===== config.mk =====
export PLATFORM = ihp-sg13g2
export DESIGN_NAME = router_b
export DESIGN_NICKNAME = d
export VERILOG_FILES = /design/src/rtl/router_b.sv
export SDC_FILE = /design/constraint.sdc
export NUM_CORES = 1
export LEC_CHECK = 0
export BUFFER_PORTS_ARGS = -buffer_cell sg13g2_buf_2
export CORE_MARGIN = 20
export CORE_UTILIZATION = 41
export DETAILED_ROUTE_END_ITERATION = 12
export PLACE_DENSITY = 0.87
export SLEW_MARGIN = 20
export SYNTH_ARGS = -nofsm -noshare
export SYNTH_HDL_FRONTEND = slang
export SYNTH_SLANG_ARGS = --single-unit

===== constraint.sdc =====
create_clock -name vclk -period 1.1
set_clock_uncertainty 0.2 [all_clocks]
set_input_delay 0 -clock vclk [all_inputs]
set_output_delay 0 -clock vclk [all_outputs]
set_load 0.02 [all_outputs]

===== src/rtl/router_b.sv =====
// Operand-selection router in front of the Kalman datapath arithmetic unit.
// Picks and optionally inverts operands R and S, builds immediate I, and can register all outputs.
module router_b #(
    parameter int W       = 24,
    parameter bit REG_OUT = 1'b0
) (
    input  logic         clk,
    input  logic         rst_n,
    input  logic [W-1:0] A,
    input  logic [W-1:0] B,
    input  logic [W-1:0] RQ,
    input  logic [W-1:0] RD,
    input  logic [1:0]   sel_R,
    input  logic [1:0]   sel_S,
    input  logic         inv_R,
    input  logic         inv_S,
    input  logic [1:0]   sel_I,
    output logic [W-1:0] R,
    output logic [W-1:0] S,
    output logic [W-1:0] I,
    output logic         msb_R,
    output logic         msb_S
);

    logic [W-1:0] r_mux;
    logic [W-1:0] s_mux;
    logic [W-1:0] r_next;
    logic [W-1:0] s_next;
    logic [W-1:0] i_next;

    always_comb begin
        case (sel_R)
            2'b00:   r_mux = A;
            2'b01:   r_mux = RQ;
            2'b10:   r_mux = '0;
            default: r_mux = '1;
        endcase
        case (sel_S)
            2'b00:   s_mux = B;
            2'b01:   s_mux = RD;
            2'b10:   s_mux = '0;
            default: s_mux = '1;
        endcase
        // Inversion follows the mux so the constants flip as well.
        r_next = inv_R ? ~r_mux : r_mux;
        s_next = inv_S ? ~s_mux : s_mux;
        case (sel_I)
            2'b01:   i_next = {{(W-1){1'b0}}, 1'b1};
            2'b10:   i_next = '1;
            default: i_next = '0;
        endcase
    end

    generate
        if (REG_OUT) begin : g_reg
            logic [W-1:0] r_reg;
            logic [W-1:0] s_reg;
            logic [W-1:0] i_reg;

            always_ff @(posedge clk or negedge rst_n) begin
                if (!rst_n) begin
                    r_reg <= '0;
                    s_reg <= '0;
                    i_reg <= '0;
                end else begin
                    r_reg <= r_next;
                    s_reg <= s_next;
                    i_reg <= i_next;
                end
            end

            assign R = r_reg;
            assign S = s_reg;
            assign I = i_reg;
        end else begin : g_comb
            // Clock and reset are intentionally ignored in the combinational build.
            logic unused_clk_rst;
            assign unused_clk_rst = clk ^ rst_n;

            assign R = r_next;
            assign S = s_next;
            assign I = i_next;
        end
    endgenerate

    // Sign bits come from the final outputs so they track the register stage too.
    assign msb_R = R[W-1];
    assign msb_S = S[W-1];

endmodule


# == After elaboration in Yosys (flattened, before gate mapping) ==
# Index checks and enable logic that the tools add are counted.
# word_totals
ff_bits,0
inputBits,106
out_inout_bits,74
word_cells,15
# classes
n_eq_ne,6
muxes,5
n_bitwise,2
n_reduce_logical,2
# op_table
op,count
one-hot mux 24 bit (3 select lines),2
two-way mux 24 bit,2
inverter 24 bit,2
one-hot mux 24 bit (2 select lines),1
"== test 2 x 1 -> 1 bit, second input constant",3
"== test 2 bit, second input constant",3
zero test 2 bit,2

# == Logic depth before layout (Yosys ltp) ==
# Gate-level depths: netlist (run 1).
# logic_depth
word_depth,4
mapped_depth,5

# == Worst setup path after synthesis (run 1) ==
# No wires, ideal clock.
# synth_path
kind,input-to-output
startpoint,input sel_I[1]
endpoint,output I[10]
arrival_time_ps,695
path_slack_ps,205
stages,2
n_path_buf,1
cell_sequence,nor2b_1 -> buf_1
# synth_between
elab_chain_len,2
elab_cells_between_ends,3
cone_classes,eq/ne: 2; mux: 1
# synth_rtl
element,line,source
"start, declared",17,"input logic [1:0] sel_I,"
== test 2 bit / == test 2 x 1 -> 1 bit (equally long branches),47,case (sel_I)
one-hot mux 24 bit (2 select lines) *,47,
"end, declared",20,"output logic [W-1:0] I,"
# Every way passes the cells marked *; elsewhere a longest branch is shown, timed or not.

# == Worst setup path in the final report (run 1) ==
# layout_path
startpoint,input sel_R[1]
endpoint,output R[18]
# layout_between
elab_chain_len,4
elab_cells_between_ends,6
cone_classes,eq/ne: 2; mux: 2; bitwise: 1; reduce/logical: 1
# layout_rtl
element,line,source
"start, declared",13,"input logic [1:0] sel_R,"
"== test 2 bit, or another cell as far along",32,case (sel_R)
one-hot mux 24 bit (3 select lines) *,32,
inverter 24 bit,45,r_next = inv_R ? ~r_mux : r_mux;
two-way mux 24 bit *,45,
"end, declared",18,"output logic [W-1:0] R,"
# Marks and branches as above.

==> metrics.md, run 1 <==
| Metric | Value |
|---|---|
| Post-CTS Resized | `0` |
| First-pass DRT Iterations | `4` |
| Logic pwr share | `100.0%` |
| Max Freq | `993.7 MHz` |
| Switching power | `0.4384 mW` |
| Final TNS setup | `0 ns` |
| Post-Route WL | `9.415 mm` |
| Worst setup EP type | `primary output` |
| Post-synth top cells | `a22oi_1, buf_1, inv_1, xor2_1` |
| Hpwl dp | `8.519 mm` |
| Synth-to-layout area growth | `55.90%` |
| Ports | `180` |
| Rel. slew slack | `90.90%` |
| Initial antenna violation count | `0` |
| Logic power comb | `0.819 mW` |
| Top post-synthesis cells by area | `a22oi_1, xor2_1, xnor2_1, buf_1, nand2b_1` |
| RSZ-0062 raised after global routing | `no` |
| Gr usage total | `9.015%` |
| Fin. Hold Viols | `0` |
| P per Cell Area | `223.2 nW/um^2` |
| Starting Density | `43.48%` |
| Postcts setup bufs | `0` |
| Share of post-route cells with drive strength above 1 | `48.16%` |
| Data arrival, critical path | `0.81 ns` |
| GPL Wtd Cong | `0.6265` |
| Crit Path Category | `in -> out` |
| Post-layout util | `67.78%` |
| Seq group | `0 mW` |
| Hold Buf Count CTS | `0` |
| Post-route ant nets | `0` |
| Tapcells | `0` |
| Synth Instances | `217` |
| Register area share after synthesis | `0%` |
| Core Region | `5412 um^2` |
| Crit path launch type | `primary input` |
| 1st-iter DRT viols | `94` |
| Vias per cell | `4.761` |
| Yosys synthesis warning count | `0` |
| Worst IR drop on VDD | `0.002415 V` |
| Area share of the leading cell type in the synthesized netlist | `22.15%` |
| Seq cells | `0` |
| Period utilization | `91.49%` |
| Worst-Margin Slew | `0.2281 ns` |
| Hold WC Path Type | `in -> out` |
| Critical Path RT | `0.90 ns` |
| Max-fanout violation count | `0` |
| Reg power frac | `0%` |
| Die area | `13400 um^2` |
| Final setup violation count | `0` |
| Vias in the first global route | `1779` |
| Port bufs | `178` |
| Fill count | `316` |
| Synth area leader | `a22oi_1` |
| Die height | `115.8 um` |
| Cell variety after synth | `14` |
| Pwr top | `combinational logic` |
| Synthesized area per cell | `10.84 um^2` |
| FP Rows | `19` |
| Min cycle time layout | `1.006 ns` |
| Diode count | `0` |
| Internal power | `0.3803 mW` |
| Overflow after GRT | `0` |
| Syn nets | `323` |
| P_leak | `134.8 nW` |
| Nets@finish | `488` |
| DIE WIDTH | `115.8 um` |
| Most frequent cell after synthesis | `a22oi_1` |
| Hold Slack | `0.01645 ns` |
| WL/cell | `24.78 um` |
| Post-Syn Area | `2353 um^2` |
| Status | `complete, no violations` |
| # DRC | `0` |
| Maximum Capacitance Violations | `0` |
| Net switching fraction of the power | `53.54%` |
| Fin. max-slew vios | `0` |
| Clk_buf instances | `0` |
| Register area | `0 um^2` |
| Largest net degree at the start of global routing | `9` |
| Crit-path max FO | `8` |
| First-pass GRT wire length | `13.62 mm` |
| DR vias | `1809` |
-- final cells by class --
class | count | area, um^2 | share of cell area [%]
Inverter | 25 | 136.1 | 3.709
Multi-Input combinational cell | 148 | 1702 | 46.39
Timing Repair Buffer | 207 | 1831 | 49.90
-- logic make-up (layout without fill, tap and decap cells) --
kind of cell | Yosys count | in the layout | share of synthesized area (%)
buf+inv | 69 | 232 | 27.70
simple gates | 51 | 51 | 19.91
xor+xnor | 49 | 49 | 30.25
compound gates | 48 | 48 | 22.15
-- worst max-delay path, stage by stage --
cell and delay, ns:
buf_2 0.10, nor2b_2 0.13, buf_1 0.20, a22oi_1 0.13, xor2_1 0.12, buf_2 0.12
-- power groups by stage --
stage	clock network, mW	registers [mW]	logic, mW
floorplan	0	0	0.490
global placement	0	0	0.805
detailed placement	0	0	0.820
CTS	0	0	0.823
global route	0	0	0.874
-- stage by stage --
stage,worst slack (ns),power [mW],std cells,cell area (um^2)
6_report,0.09366,0.8188,380,3669
5_1_grt,0.01496,0.8738,380,3669
4_1_cts,0.09561,0.8225,380,3669
3_5_place_dp,0.1020,0.8196,380,3669
3_3_place_gp,0.1259,0.8050,380,3669
2_1_floorplan,0.2050,0.4899,217,2353
-- layer usage --
layer   vias to the layer above  track usage (%)  wire length, um
Metal1                     1007                -                -
Metal2                      784            23.49             5271
Metal3                       18            13.83             4098
Metal4                        0                0               45
Metal5                        -                0                0
-- worst paths after layout --
| check | from | to | slack, ns | cells past startpoint |
|---|---|---|---|---|
| setup / recovery | sel_R[1] | R[18] | 0.09 | 6 |
| hold / removal | sel_I[0] | I[0] | 0.02 | 3 |
-- cells in the final DEF (no fill, tap or decap) --
master and instances:
nand2b_1 24, xor2_1 25, buf_2 181, xnor2_1 24, nor2_2 1, or2_1 24, a22oi_1 48, inv_1 25
nor2b_1 1, buf_1 26, nor2b_2 1
Note: power is estimated with default switching activity, not from simulation.
==> run 2: changes to the inputs <==
--- a/constraint.sdc
+++ b/constraint.sdc
@@ -4,2 +4,2 @@
 set_output_delay 0 -clock vclk [all_outputs]
-set_load 0.02 [all_outputs]
+set_load 0.01 [all_outputs]
==> run 2 against run 1 <==
Net effect:
- sequential share of layout area stayed put
- total power fell by 12%
- via count is 1.3% higher
- setup slack gained 0.044 ns
- first-iteration DRC count up 24%
- hold slack worse by 0.011 ns
- non-clock buffer count is the same
- die area stayed put
- maximum frequency increased by 4.6%
- critical path type unchanged
- largest power group unchanged
==> metrics.md, run 2 (synthesis results as in run 1) <==
| Metric | Value |
|---|---|
| Status | `complete, no violations` |
| Overflow after GRT | `0 (unchanged)` |
| Die height | `115.8 um (unchanged)` |
| Worst IR drop on VDD | `0.001450 V (-40%)` |
| P_leak | `133.4 nW (-1.0%)` |
| Data arrival, critical path | `0.76 ns (-0.05 ns)` |
| Top layer in use | `Metal4` |
| Rel. slew slack | `90.35% (-0.55 points)` |
| Final TNS setup | `0 ns (unchanged)` |
| Setup WS post-layout | `0.1375 ns (+0.04387 ns)` |
| Initial antenna violation count | `0 (unchanged)` |
| Diode count | `0 (unchanged)` |
| Fin. max-slew vios | `0 (unchanged)` |
| Seq cells | `0 (unchanged)` |
| Largest net degree at the start of global routing | `9 (unchanged)` |
| FP Rows | `19 (unchanged)` |
| Critical Path Max Stage Delay | `0.20 ns (about the same)` |
| DIE WIDTH | `115.8 um (unchanged)` |
| Starting Density | `43.48% (unchanged)` |
| Ports | `180 (unchanged)` |
| Crit Path Category | `in -> out` |
| Net switching fraction of the power | `46.98% (-6.6 points)` |
| Worst-Margin Slew | `0.2420 ns (+0.01388 ns)` |
| WL/cell | `24.71 um (-0.29%)` |
| Fin area | `3687 um^2 (+0.49%)` |
| Gr usage total | `8.849% (-0.17 points)` |
| Maximum Capacitance Violations | `0 (unchanged)` |
| Fin. Hold Viols | `0 (unchanged)` |
| CP max stage cell | `buf_1` |
| First-pass DRT Iterations | `4 (unchanged)` |
| Min cycle time layout | `0.9625 ns (-0.04387 ns)` |
| Max-fanout violation count | `0 (unchanged)` |
| Logic pwr share | `100.0% (about the same)` |
| RSZ-0062 raised after global routing | `no` |
| Critical Path RT | `0.90 ns (about the same)` |
| Fill count | `311 (-1.6%)` |
| Period utilization | `87.50% (-4.0 points)` |
| Hold WC Path Type | `in -> out` |
| Crit-path max FO | `8 (unchanged)` |
| Most frequent CP cell | `buf_2` |
| Max Freq | `1039 MHz (+4.6%)` |
| Crit-path cells | `buf_2, nor2_2, buf_1, a22oi_1, xnor2_1, buf_2` |
| Synth-to-layout area growth | `56.67%` |
| CP bufs+invs | `3 (unchanged)` |
| DR vias | `1833 (+1.3%)` |
| DR WL Metal4 | `47 um (+4.4%)` |
| First-pass GRT wire length | `13.31 mm (-2.3%)` |
| Post-CTS Resized | `0 (unchanged)` |
| Delay-heaviest family, CP | `buffers and inverters` |
| Vias per cell | `4.824 (+1.3%)` |
| Die area | `13400 um^2 (unchanged)` |
| Core Region | `5412 um^2 (unchanged)` |
| Post-Route WL | `9.388 mm (-0.29%)` |
| Post-route ant nets | `0 (unchanged)` |
| Nets@finish | `488 (unchanged)` |
| Port bufs | `178 (unchanged)` |
| Post-layout util | `68.12% (+0.34 points)` |
| 1st-iter DRT viols | `117 (+24%)` |
| P per Cell Area | `194.6 nW/um^2 (-13%)` |
| # DRC | `0 (unchanged)` |
| Seq group | `0 mW` |
| Worst setup EP type | `primary output` |
| Vias in the first global route | `1752 (-1.5%)` |
| Design Power | `0.7175 mW (-12%)` |
| Post-Place Worst Slack | `0.1418 ns (+0.03978 ns)` |
| Most frequent cells in the layout | `buf_2, a22oi_1, inv_1, xor2_1` |
| GPL Wtd Cong | `0.6256 (-0.14%)` |
| Most common cell after layout, fill and taps aside | `buf_2` |
| Placed inst area | `3654 um^2 (-0.40%)` |
| Register area | `0 um^2 (unchanged)` |
| Pwr top | `combinational logic` |
| Clk_buf instances | `0 (unchanged)` |
| Internal power | `0.3803 mW (about the same)` |
| Tapcells | `0 (unchanged)` |
| Hpwl dp | `8.424 mm (-1.1%)` |
| Switching power | `0.3371 mW (-23%)` |
| Crit path launch type | `primary input` |
| Share of post-route cells with drive strength above 1 | `48.16% (unchanged)` |
| Metal2 Wirelength | `5.196 mm (-1.4%)` |
| Final setup violation count | `0 (unchanged)` |
| Logic power comb | `0.717 mW (-12%)` |
| Metal3 wire length | `4.144 mm (+1.1%)` |
| Reg power frac | `0% (unchanged)` |
## run 2: timing repair
item,CTS,global route
endpoints found under the hold margin,1,0
setup buffers,0,0
hold buffers,2,0
## run 2: layout make-up
| cell class | instances | area (um^2) | share of cell area [%] |
|---|---|---|---|
| inverters | 25 | 136.1 | 3.691 |
| multi-input cells | 148 | 1702 | 46.16 |
| repair buffers | 207 | 1849 | 50.15 |
## run 2: stage by stage
stage                     instances  hold slack [ns]
final                           380         0.005801
after global routing            380          0.02271
after CTS                       380         0.005261
after detailed placement        378       -0.0002627
after global placement          378        -0.002643
after floorplan                 217          -0.1310
## run 2: layer usage
| layer | vias to the layer above | track usage [%] |
|---|---|---|
| Metal1 | 1005 | - |
| Metal2 | 807 | 23.24 |
| Metal3 | 21 | 13.44 |
| Metal4 | 0 | 0 |
| Metal5 | - | 0 |
## run 2: final timing paths
| check | start | slack [ns] | endpoint | depth (start not counted) |
|---|---|---|---|---|
| max | sel_S[0] | 0.14 | S[10] | 6 |
| min | sel_I[1] | 0.006 | I[0] | 3 |
## run 2: power groups by stage
stage / logic (mW) / clock network (mW) / registers, mW
5_1_grt: 0.772 / 0 / 0
4_1_cts: 0.721 / 0 / 0
3_5_place_dp: 0.714 / 0 / 0
3_3_place_gp: 0.702 / 0 / 0
2_1_floorplan: 0.389 / 0 / 0
==> run 3: changes to the inputs <==
- ABC_AREA: not set -> 1
- CORE_UTILIZATION: 41 -> 49
==> run 3 against run 2 <==
Net effect:
- via count is 60% higher
- wire length is 28% higher
- total power is 4.7% higher
- cell count is 61% higher
- sequential share of layout area stayed put
- first-iteration DRC count is 43% higher
- hold slack worse by 0.0020 ns
- global-route usage is 0.91 points higher
- critical endpoint is now S[4]
==> metrics.md, run 3 <==
| Metric | Value |
|---|---|
| Status | `complete, no violations` |
| Setup WS post-layout | `0.1333 ns (-0.004252 ns)` |
| Crit-path cells | `buf_2, buf_1, buf_1, nand2_1, nand2_1, nand2_1, nand2_1, buf_2` |
| Yosys synthesis warning count | `0 (unchanged)` |
| Seq cells | `0 (unchanged)` |
| Area share of the leading cell type in the synthesized netlist | `50.38% (+28 points)` |
| P per Cell Area | `152.1 nW/um^2 (-22%)` |
| Top post-synthesis cells by area | `nand2_1, nand2_2, nand3_1, inv_1, buf_8` |
| Die area | `15720 um^2 (+17%)` |
| Post-Place Worst Slack | `0.1341 ns (-0.007679 ns)` |
| Cell variety after synth | `13 (-1)` |
| Diode count | `0 (unchanged)` |
| Starting Density | `52.97% (+9.5 points)` |
| Worst-Margin Slew | `0.2176 ns (-0.02441 ns)` |
| Die height | `125.4 um (+8.3%)` |
| # DRC | `0 (unchanged)` |
| Crit-path max FO | `8 (unchanged)` |
| Pwr top | `combinational logic` |
| DR vias | `2925 (+60%)` |
| Post-Route WL | `12.01 mm (+28%)` |
| Internal power | `0.3445 mW (-9.4%)` |
| Synth Instances | `440 (+100%)` |
| Core Region | `6744 um^2 (+25%)` |
| WL/cell | `19.69 um (-20%)` |
| Worst setup EP type | `primary output` |
| Synth area leader | `nand2_1` |
| Postcts setup bufs | `0 (unchanged)` |
| Gr usage total | `9.754% (+0.91 points)` |
| Hpwl dp | `10.82 mm (+28%)` |
| Data arrival, critical path | `0.77 ns (about the same)` |
| Post-synth top cells | `nand2_1, inv_1, nand3_1, nand2_2, buf_1` |
| Post-Syn Area | `3573 um^2 (+52%)` |
| Crit Path Category | `in -> out` |
| Most frequent cells in the layout | `nand2_1, buf_2, inv_1` |
| Hold Buf Count CTS | `2 (unchanged)` |
| Design Power | `0.7512 mW (+4.7%)` |
| First-pass DRT Iterations | `4 (unchanged)` |
| Nets@finish | `718 (+47%)` |
| Layout Cells excl Fill | `610 (+61%)` |
| Most frequent CP cell | `nand2_1` |
| DIE WIDTH | `125.4 um (+8.3%)` |
| Period utilization | `87.88% (+0.39 points)` |
| CP max stage cell | `buf_1` |
| Max Freq | `1034 MHz (-0.44%)` |
| Seq group | `0 mW` |
| Reg power frac | `0% (unchanged)` |
| DR WL Metal4 | `406 um (+760%)` |
| Placed inst area | `4906 um^2 (+34%)` |
| Rel. slew slack | `91.32% (+0.97 points)` |
| Logic pwr share | `100.0% (about the same)` |
| Largest net degree at the start of global routing | `9 (unchanged)` |
| Crit path launch type | `primary input` |
| Fin. max-slew vios | `0 (unchanged)` |
| Critical Path RT | `0.90 ns (about the same)` |
| Register area | `0 um^2 (unchanged)` |
| First-pass GRT wire length | `17.89 mm (+34%)` |
| Hold WC Path Type | `in -> out` |
| Syn nets | `546 (+69%)` |
| Clk_buf instances | `0 (unchanged)` |
| Min cycle time layout | `0.9667 ns (+0.004252 ns)` |
| Final setup violation count | `0 (unchanged)` |
| Critical Path Max Stage Delay | `0.20 ns (about the same)` |
| Maximum Capacitance Violations | `0 (unchanged)` |
| GPL Wtd Cong | `0.6146 (-1.8%)` |
| Metal2 Wirelength | `6.407 mm (+23%)` |
| Overflow after GRT | `0 (unchanged)` |
| Hold depth | `3 (unchanged)` |
| Switching power | `0.4065 mW (+21%)` |
| Max-fanout violation count | `0 (unchanged)` |
| Fill count | `376 (+21%)` |
| P_leak | `144.7 nW (+8.5%)` |
| Logic power comb | `0.751 mW (+4.7%)` |
| Final TNS setup | `0 ns (unchanged)` |
| Post-CTS Resized | `0 (unchanged)` |
| Fin area | `4939 um^2 (+34%)` |
| Register area share after synthesis | `0% (unchanged)` |
| Synth-to-layout area growth | `38.24%` |
| Initial antenna violation count | `0 (unchanged)` |
| 1st-iter DRT viols | `167 (+43%)` |
| Metal3 wire length | `5.193 mm (+25%)` |
| Most common cell after layout, fill and taps aside | `nand2_1` |
| RSZ-0062 raised after global routing | `no` |
| Tapcells | `0 (unchanged)` |
| Vias in the first global route | `2712 (+55%)` |
| FP Rows | `21 (+2)` |
| Port bufs | `178 (unchanged)` |
| Synthesized area per cell | `8.119 um^2 (-25%)` |
| Vias per cell | `4.795 (-0.59%)` |
| Most frequent cell after synthesis | `nand2_1` |
| Ports | `180 (unchanged)` |
| Fin. Hold Viols | `0 (unchanged)` |
| Cells after DPL | `608 (+61%)` |
| Worst IR drop on VDD | `0.003086 V (+110%)` |
| Share of post-route cells with drive strength above 1 | `37.05% (-11 points)` |
| Net switching fraction of the power | `54.11% (+7.1 points)` |
| Post-route ant nets | `0 (unchanged)` |
run 3: power groups by stage:
stage	Sequential, mW	Combinational (mW)	Clock (mW)
after floorplan	0	0.426	0
after global placement	0	0.722	0
after detailed placement	0	0.746	0
after CTS	0	0.753	0
after global routing	0	0.824	0
run 3: final cells by class:
type	instances	area (um^2)	area share (%)
multi-input cells	340	2716	55.00
repair buffers	218	1934	39.16
inverters	52	288.5	5.841
run 3: worst paths after layout:
path / to / slack, ns / startpoint
worst max-delay path: S[4] / 0.13 / sel_S[0]
worst min-delay path: I[0] / 0.004 / sel_I[1]
run 3: routing by layer:
metal / global-route usage, % / up-vias / part of all wire, %
Metal5: 0 / - / 0
Metal3: 14.17 / 82 / 43
Metal1: - / 1613 / -
Metal4: 0 / 0 / 3.4
Metal2: 26.40 / 1230 / 53
run 3: stage by stage:
stage                     hold WS (ns)  utilization (%)
after floorplan                -0.1310                -
after global placement        -0.01812            72.75
after detailed placement      -0.01457            72.75
after CTS                     0.003166            73.23
after global routing           0.01503            73.23
final                         0.003789            73.23
run 3: kinds of logic (layout without fill, tap and decap cells):
logic type	Yosys count	count (layout)	synth area share, %
AND/OR/NAND/NOR	339	339	75.62
buffers and inverters	100	270	23.97
XOR/XNOR	1	1	0.4063
run 3: worst max-delay path, delay by kind of cell:
family / cells / cell delay [ns]
and+or+nand+nor: 4 / 0.26
buffers and inverters: 4 / 0.51
